<file path="src/rtl/ub_pkg.sv">
// Shared types for the unified-buffer write packer.
// Word bundle, FSM states and default geometry.
package ub_pkg;

  localparam int UB_LANES      = 4;
  localparam int UB_ADDR_W     = 8;
  localparam int UB_CNT_W      = 16;
  localparam int UB_FIFO_DEPTH = 4;

  typedef struct packed {
    logic [UB_LANES*8-1:0] data;
    logic [UB_LANES-1:0]   be;
    logic [UB_ADDR_W-1:0]  addr;
  } ub_word_t;

  typedef enum logic [1:0] {
    IDLE,
    RUN,
    DRAIN,
    DONE
  } pk_state_e;

endpackage

</file>
<file path="src/rtl/ub_word_fifo.sv">
// First-word fall-through FIFO of packed UB words.
// A push while full is taken only if a pop frees a slot that cycle.
module ub_word_fifo
  import ub_pkg::*;
#(
  parameter int DEPTH = 4
) (
  input  logic     clk,
  input  logic     rst_n,
  input  logic     push,
  input  ub_word_t wr_word,
  input  logic     pop,
  output ub_word_t rd_word,
  output logic     full,
  output logic     empty
);

  localparam int AW = $clog2(DEPTH);

  ub_word_t       mem [DEPTH];
  logic [AW-1:0]  wp;
  logic [AW-1:0]  rp;
  logic [AW:0]    cnt;
  logic           wr_en;
  logic           rd_en;

  assign full  = cnt == (AW+1)'(DEPTH);
  assign empty = cnt == '0;
  assign rd_en = pop && !empty;
  assign wr_en = push && (!full || rd_en);

  // Head is forced to zero while empty so idle outputs read as 0.
  assign rd_word = empty ? '0 : mem[rp];

  always_ff @(posedge clk or negedge rst_n) begin
    if (!rst_n) begin
      wp  <= '0;
      rp  <= '0;
      cnt <= '0;
      for (int i = 0; i < DEPTH; i++) mem[i] <= '0;
    end else begin
      if (wr_en) begin
        mem[wp] <= wr_word;
        wp      <= wp + AW'(1);
      end
      if (rd_en) rp <= rp + AW'(1);
      unique case ({wr_en, rd_en})
        2'b10:   cnt <= cnt + (AW+1)'(1);
        2'b01:   cnt <= cnt - (AW+1)'(1);
        default: cnt <= cnt;
      endcase
    end
  end

endmodule

</file>
<file path="src/rtl/ub_write_packer.sv">
// Packs the int8 activation stream into LANES-wide UB words
// and writes them to consecutive addresses from a base.
module ub_write_packer
  import ub_pkg::*;
#(
  parameter int LANES      = UB_LANES,
  parameter int ADDR_W     = UB_ADDR_W,
  parameter int CNT_W      = UB_CNT_W,
  parameter int FIFO_DEPTH = UB_FIFO_DEPTH
) (
  input  logic               clk,
  input  logic               rst_n,
  input  logic               cfg_start,
  input  logic [ADDR_W-1:0]  cfg_base_addr,
  input  logic [CNT_W-1:0]   cfg_count,
  input  logic               valid_in,
  input  logic [7:0]         data_in,
  output logic               ub_wr_req,
  output logic [ADDR_W-1:0]  ub_wr_addr,
  output logic [LANES*8-1:0] ub_wr_data,
  output logic [LANES-1:0]   ub_wr_be,
  input  logic               ub_wr_ready,
  output logic               busy,
  output logic               done,
  output logic               overflow
);

  localparam int LW = $clog2(LANES);

  pk_state_e          state_q;
  pk_state_e          state_d;
  logic [ADDR_W-1:0]  base_q;
  logic [ADDR_W-1:0]  word_q;
  logic [CNT_W-1:0]   count_q;
  logic [CNT_W-1:0]   elem_q;
  logic [LW-1:0]      lane_q;
  logic [LANES*8-1:0] ldata_q;
  logic [LANES-1:0]   lbe_q;
  logic [LANES*8-1:0] ldata_d;
  logic [LANES-1:0]   lbe_d;
  logic               push_q;
  ub_word_t           pword_q;
  ub_word_t           head;
  logic               start_ok;
  logic               take;
  logic               last;
  logic               complete;
  logic               pop;
  logic               full;
  logic               empty;
  logic               drop;

  assign start_ok = cfg_start && state_q == IDLE;
  assign take     = state_q == RUN && valid_in && elem_q != count_q;
  assign last     = take && (elem_q + CNT_W'(1) == count_q);
  assign complete = take && (lane_q == LW'(LANES-1) || last);
  assign pop      = !empty && ub_wr_ready;
  assign drop     = push_q && full && !pop;

  always_comb begin
    ldata_d = ldata_q;
    lbe_d   = lbe_q;
    if (take) begin
      ldata_d[lane_q*8 +: 8] = data_in;
      lbe_d[lane_q]          = 1'b1;
    end
  end

  always_comb begin
    state_d = state_q;
    unique case (state_q)
      IDLE:    if (cfg_start) state_d = (cfg_count == '0) ? DONE : RUN;
      RUN:     if (last) state_d = DRAIN;
      DRAIN:   if (!push_q && empty) state_d = DONE;
      DONE:    state_d = IDLE;
      default: state_d = IDLE;
    endcase
  end

  always_ff @(posedge clk or negedge rst_n) begin
    if (!rst_n) begin
      state_q  <= IDLE;
      base_q   <= '0;
      word_q   <= '0;
      count_q  <= '0;
      elem_q   <= '0;
      lane_q   <= '0;
      ldata_q  <= '0;
      lbe_q    <= '0;
      push_q   <= 1'b0;
      pword_q  <= '0;
      overflow <= 1'b0;
    end else begin
      state_q <= state_d;
      push_q  <= complete;
      if (complete) begin
        pword_q <= '{data: ldata_d, be: lbe_d, addr: base_q + word_q};
      end
      if (start_ok) begin
        base_q  <= cfg_base_addr;
        count_q <= cfg_count;
        word_q  <= '0;
        elem_q  <= '0;
        lane_q  <= '0;
        ldata_q <= '0;
        lbe_q   <= '0;
      end else if (take) begin
        elem_q <= elem_q + CNT_W'(1);
        if (complete) begin
          lane_q  <= '0;
          ldata_q <= '0;
          lbe_q   <= '0;
          word_q  <= word_q + ADDR_W'(1);
        end else begin
          lane_q  <= lane_q + LW'(1);
          ldata_q <= ldata_d;
          lbe_q   <= lbe_d;
        end
      end
      // A start wins over a stray element in the same cycle.
      if (start_ok) overflow <= 1'b0;
      else if ((valid_in && !take) || drop) overflow <= 1'b1;
    end
  end

  ub_word_fifo #(
    .DEPTH (FIFO_DEPTH)
  ) u_fifo (
    .clk     (clk),
    .rst_n   (rst_n),
    .push    (push_q),
    .wr_word (pword_q),
    .pop     (pop),
    .rd_word (head),
    .full    (full),
    .empty   (empty)
  );

  assign ub_wr_req  = !empty;
  assign ub_wr_addr = head.addr;
  assign ub_wr_data = head.data;
  assign ub_wr_be   = head.be;
  assign busy       = state_q != IDLE;
  assign done       = state_q == DONE;

endmodule

</file>
<file path="config.mk">
export PLATFORM = ihp-sg13g2
export DESIGN_NAME = ub_write_packer
export DESIGN_NICKNAME = d
export VERILOG_FILES = /design/src/rtl/ub_pkg.sv /design/src/rtl/ub_word_fifo.sv /design/src/rtl/ub_write_packer.sv
export SDC_FILE = /design/constraint.sdc
export NUM_CORES = 1
export LEC_CHECK = 0
export ABC_AREA = 1
export BUFFER_PORTS_ARGS = -buffer_cell sg13g2_buf_2
export CORE_AREA = 30 30 242 330
export CTS_CLUSTER_DIAMETER = 50
export DETAILED_ROUTE_END_ITERATION = 10
export DIE_AREA = 0 0 272 360
export HOLD_SLACK_MARGIN = 0.1
export SYNTH_ARGS = -nofsm -noshare
export SYNTH_HDL_FRONTEND = slang
export SYNTH_SLANG_ARGS = --single-unit
</file>
<file path="constraint.sdc">
create_clock -name clk -period 5.8 [get_ports clk]
set_input_delay 0.29 -clock clk [delete_from_list [all_inputs] [get_ports clk]]
set_output_delay 0.29 -clock clk [all_outputs]
set_load 0.01 [all_outputs]
</file>
==> impl_metrics.toml, run 1 <==
[status]
status = "finished clean"

[setup_path]
crit_top_cell = "buf_1"
crit_path_max_fanout = 8
reg2reg_to = "pword_q[42]"
cp.required_ps = 5930
cp.arrival_ps = 3050
worstSetupPathType = "reg2reg"
crit_path_end_kind = "flop"
critPathMaxStageDelay_ps = 300
crit_path_cell_trace = "nand2_2 -> nor3_2 -> nand4_1 -> nor3_2 -> nand4_1 -> nor2_2 -> inv_1 -> nand2_1 -> nand2_1 -> nor3_2 -> nand2_2 -> nand2_2 -> buf_1 -> buf_1 -> buf_1 -> buf_1 -> nand2_1 -> o21ai_1"
r2r_start = "elem_q[0]"
worstSetupStartpointType = "flop"
r2r_cells = 18
ff2ff_setup_slack_ps = 2880
cp_slowest_cell = "nand4_1"

[detailed_routing]
vias = 11900
drc_errors = 0
metal4_length_um = 1000
drt_iter0_markers = 559
top_layer = "Metal5"
wl_um = 50600
vias_per_cell = 6.09
drtPass1Iterations = 4
wl_per_cell_um = 26.0
wl_metal3_um = 21600
antenna_left = 0
wl_metal2_um = 27900

[timing]
hold_viol = 0
layout_setup_ws_ps = 2880
tns_ps = 0
setup_viol = 0
fin_skew_ps = 13.1
fmax_ghz = 0.343
drv_fanout = 0
tightest_slew_ps = 455
period_needed_ps = 2920
drv_slew = 0
fin_crit_sh = 0.503
slew_headroom = 0.819
fin_hold_ws_ps = 192
rsz0062_at_grt = "no"

[logic_synthesis]
dominantRegCellSynth = "dfrbpq_1"
synth_nets = 1747
ys_types = 24
synth.largest_area_cell = "dfrbpq_1"
avgSynthCellArea_um2 = 16.0
ys_seq_elements = 317
yosysWarnings = 1
synth_area_leaders = "dfrbpq_1 57%, o21ai_1 9.6%, nand2_1 8.3%, a21oi_1 4.5%, nand2b_1 3.1%"
syn_area_mm2 = 0.0274
synth_common_cells = "317 x dfrbpq_1, 312 x nand2_1, 290 x o21ai_1, 152 x inv_1, 135 x a21oi_1"
synth.yosys.seq_area_share = 0.567
synth.top_cell.area_share = 0.567
synthCells = 1710
yosysMostFrequentCell = "dfrbpq_1"

[place]
io_buffers = 84
pre_cts_ws_ps = 2890
dp_hpwl_um = 39000
gp_congestion = 0.502
dpl.cell_count = 1881
placed_area_mm2 = 0.0285

[run]
max-cap-violations = 0

[worst_hold_path]
min_path_type = "in2reg"
min_delay_worst_endpoint = "count_q[9]"
holdCritStartpoint = "cfg_count[9]"
hold_path_depth = 3

[cts]
cts_hold_buf = 0
numCtsBuffers = 51
path_clk_slew_ps = 20
htreeDepth = 3
clock_latency_ps = 280
cts-root-buf = "buf_16"
clock_sinks = 317
cts_setup_buffers = 0
cts_resized = 0
cts_tree = "done"
clockBufferDepth = 3

[finish]
multi_input_comb_area_mm2 = 0.00996
layout-drive-gt1-share = 0.0806
final_area_mm2 = 0.0312
final_cells = 1949
nets = 1971
regArea_mm2 = 0.0155
syn_to_final_growth_pct = 13.8
post-route-util = 0.493
n_antenna_cell = 0
fillers = 3651

[pwr]
p_leak_nw = 2180
irDropWorstVdd_uv = 8480
p_total_mw = 8.39
swShare = 0.251
clockPowerShare = 0.252
power_frac_comb = 0.235
powerDensity_mw_per_mm2 = 269
p_sw_mw = 2.11
seqPwrFrac = 0.513
internal_power_mw = 6.28

[grt]
grt_max_degree = 9
grtUsageTotal = 0.0680
grt_pass1_wl_um = 80200
grt_pass1_vias = 12000
antenna_found_initial = 0
overflow = 0

[die]
core-area_mm2 = 0.0632
placementRows = 79
start_util = 0.433
fp.dieArea_mm2 = 0.0979
fp.dieW_um = 272
taps = 0
io_pins = 85
die_y_um = 360
-- cell families (layout without fill, tap and decap cells) --
group	count (synthesis)	in the layout	synth area share
and+or+nand+nor	648	648	0.191
AOI/OAI and AO/OA	426	426	0.141
DFF	317	317	0.567
buffers and inverters	263	502	0.0693
xor gates and xnor gates	41	41	0.0217
muxes	15	15	0.00994
-- layout by cell type, fill, tap and decap left out, drive strengths merged --
cell type    n
xor2        25
nor3        20
and2         1
xnor2       16
nand2b      94
nand4       13
buf        339
dfrbpq     317
nand2      318
nand3       67
nor2        90
inv        163
a221oi       1
nor2b       40
o21ai      290
mux2        15
and3         1
nor4         4
a21oi      135
-- power by group through the flow --
stage	Clock (mW)	Sequential [mW]	Combinational (mW)
CTS	2.13	4.30	2.01
global route	2.21	4.35	2.26
finish	2.11	4.30	1.97
detailed placement	0	4.32	1.99
floorplan	0	4.24	1.38
global placement	0	4.31	1.96
-- worst max-delay path, delay by kind of cell, from the launching register on --
kind            cells  cell delay [ps]
flops               1              240
simple gates       12             1710
buf+inv             5              780
compound gates      1               50
-- cell type report --
| cell class | instances | share of cell area |
|---|---|---|
| Clock buffer | 57 | 0.0829 |
| Clock inverter | 11 | 0.00239 |
| Inverter | 152 | 0.0265 |
| Multi-Input combinational cell | 1130 | 0.319 |
| Sequential cell | 317 | 0.498 |
| Timing Repair Buffer | 282 | 0.0705 |
-- layer usage --
metal	vias to the layer above	GRT usage
Metal1	6280	-
Metal2	5414	0.174
Metal3	182	0.104
Metal4	2	0
Metal5	-	0
-- registers in the layout, summed over array words and instances, names as in the netlist --
signal	cells
word_q	8
count_q	16
elem_q	16
ldata_q	32
u_fifo.wp	2
push_q	1
lbe_q	4
state_q	2
base_q	8
u_fifo.mem	176
pword_q	44
u_fifo.rp	2
lane_q	2
overflow	1
u_fifo.cnt	3
-- worst max-delay path by stage --
stage	slack (ps)	endpoint	from
3_5_place_dp	2890	pword_q[42]	elem_q[0]
3_3_place_gp	3070	pword_q[20]	elem_q[0]
2_1_floorplan	3890	word_q[3]	elem_q[0]
5_1_grt	2550	pword_q[40]	elem_q[0]
6_report	2880	pword_q[42]	elem_q[0]
4_1_cts	2850	pword_q[14]	elem_q[0]
Note: power is estimated with default switching activity, not from simulation.
==> run 2: changes to the inputs <==
Clock period 5.8 ns to 3.05 ns, I/O delays scaled along.
==> run 2 against run 1 <==
  * Clock skew shrank 8.5 ps
  * Clock power grew 96%
  * First-iteration DRC count shrank 13%
  * Combinational power grew 91%
  * Global-route usage is essentially flat
  * Design area grew 1.7%
  * Sequential power grew 90%
  * Largest cell class unchanged
  * Non-clock buffer count grew 27
  * Setup slack lost 2400 ps
==> impl_metrics.toml, run 2 (same netlist as run 1, synthesis figures left out) <==
[grt]
grt_pass1_wl_um = 79600
grtUsageTotal = 0.0678
grt_max_degree = 9
grt_pass1_vias = 12000
overflow = 0
antenna_found_initial = 0

[die]
fp.dieArea_mm2 = 0.0979
taps = 0
die_y_um = 360
core-area_mm2 = 0.0632
fp.dieW_um = 272
placementRows = 79
io_pins = 85
start_util = 0.433

[pwr]
p_sw_mw = 4.02
internal_power_mw = 12.1
clockPowerShare = 0.257
p_total_mw = 16.1
p_leak_nw = 2160
seqPwrFrac = 0.509
powerDensity_mw_per_mm2 = 507
irDropWorstVdd_uv = 15200
power_frac_comb = 0.234
swShare = 0.250

[finish]
post-route-util = 0.502
syn_to_final_growth_pct = 15.8
final_area_mm2 = 0.0317
final_cell_mix = "317 x dfrbpq_1, 312 x nand2_1, 290 x o21ai_1"
largest_register_ffs = 176
layout-drive-gt1-share = 0.0819
reg_top3 = "u_fifo.mem: 176 flops, pword_q: 44 flops, ldata_q: 32 flops"
mostFrequentLayoutCell = "dfrbpq_1"
final_cells = 1979
nets = 2000
largest_register = "u_fifo.mem"
n_antenna_cell = 0

[setup_path]
path_buf_inv = 4
crit_path_end_kind = "flop"
cp_slowest_cell = "nand4_1"
critPathMaxStageDelay_ps = 260
r2r_start = "elem_q[0]"
startpoint = "elem_q[0]"
path_delay_family = "simple AND/OR/NAND/NOR gates"
crit_path_cell_trace = "nand2_2 -> nor3_2 -> nand4_1 -> nor3_2 -> nand4_1 -> nor2_2 -> inv_1 -> nand2_1 -> nand2_1 -> nor3_2 -> nand2_2 -> nand2_2 -> buf_1 -> buf_1 -> buf_1 -> nand2_1 -> o21ai_1"
cp.arrival_ps = 2750
worstSetupStartpointType = "flop"
crit_path_max_fanout = 7
cp.required_ps = 3200
worstSetupPathType = "reg2reg"

[run]
max-cap-violations = 0

[cts]
clockBufferDepth = 3
cts_resized = 0
cts_tree = "done"
clock_latency_ps = 280
htreeDepth = 3
path_clk_slew_ps = 20
clock_sinks = 317
cts-root-buf = "buf_16"
cts_setup_buffers = 0
numCtsBuffers = 53

[timing]
rsz0062_at_grt = "no"
setup_viol = 0
fin_skew_ps = 4.59
tns_ps = 0
fin_hold_ws_ps = 173
layout_setup_ws_ps = 452
hold_viol = 0
period_needed_ps = 2600
tightest_slew_ps = 532
drv_fanout = 0
fin_crit_sh = 0.852
slew_headroom = 0.788
fmax_ghz = 0.385
drv_slew = 0

[place]
dpl.cell_count = 1883
dp_hpwl_um = 39000
pre_cts_ws_ps = 450
io_buffers = 84
gp_congestion = 0.495
placed_area_mm2 = 0.0285

[detailed_routing]
wl_per_cell_um = 25.7
antenna_left = 0
drtPass1Iterations = 4
vias_per_cell = 6.05
vias = 12000
drc_errors = 0
wl_um = 50800
drt_iter0_markers = 486

[status]
status = "finished clean"

[worst_hold_path]
min_path_type = "in2async"
==> run 2: worst paths after layout <==
kind	endpoint	slack, ps	depth (start not counted)
max	pword_q[0]	450	17
min	lbe_q[3]	170	1
max reg2reg	pword_q[0]	450	17
min reg2reg	lbe_q[3]	280	1
max in group asynchronous	u_fifo.mem[153]	1900	5
min in group clk	elem_q[8]	210	4
==> run 2: per-layer routing <==
layer   vias to the layer above  GRT usage  routed length (um)
Metal1                     6337          -                   -
Metal2                     5432      0.173               28100
Metal3                      200      0.104               21600
Metal4                        0   0.000346                1060
Metal5                        -          0                   0
==> run 2: final cells by class <==
cell class | instances | area, um2
clock inverter | 12 | 87.1
multi-input combinational | 1130 | 9960
fill | 3586 | 31500
timing repair buffer | 309 | 2630
sequential | 317 | 15500
clock buffer | 59 | 2680
inverter | 152 | 827
==> run 2: worst reg2reg max path: cells and delay by family (launching register included) <==
| family | cells | stage delay (ps) |
|---|---|---|
| AOI/OAI and AO/OA | 1 | 40 |
| DFF | 1 | 240 |
| and+or+nand+nor | 12 | 1650 |
| buffers and inverters | 4 | 550 |
==> run 2: repair_timing <==
action	CTS	global route
endpoints found under the hold margin	25	0
setup endpoints to repair	0	0
hold buffers	25	0
==> run 2: power groups by stage <==
stage / combinational (mW) / sequential (mW) / clock [mW]
5_1_grt: 4.28 / 8.28 / 4.33
3_5_place_dp: 3.78 / 8.23 / 0
3_3_place_gp: 3.72 / 8.20 / 0
4_1_cts: 3.83 / 8.19 / 4.18
2_1_floorplan: 2.62 / 8.07 / 0
6_report: 3.76 / 8.18 / 4.13
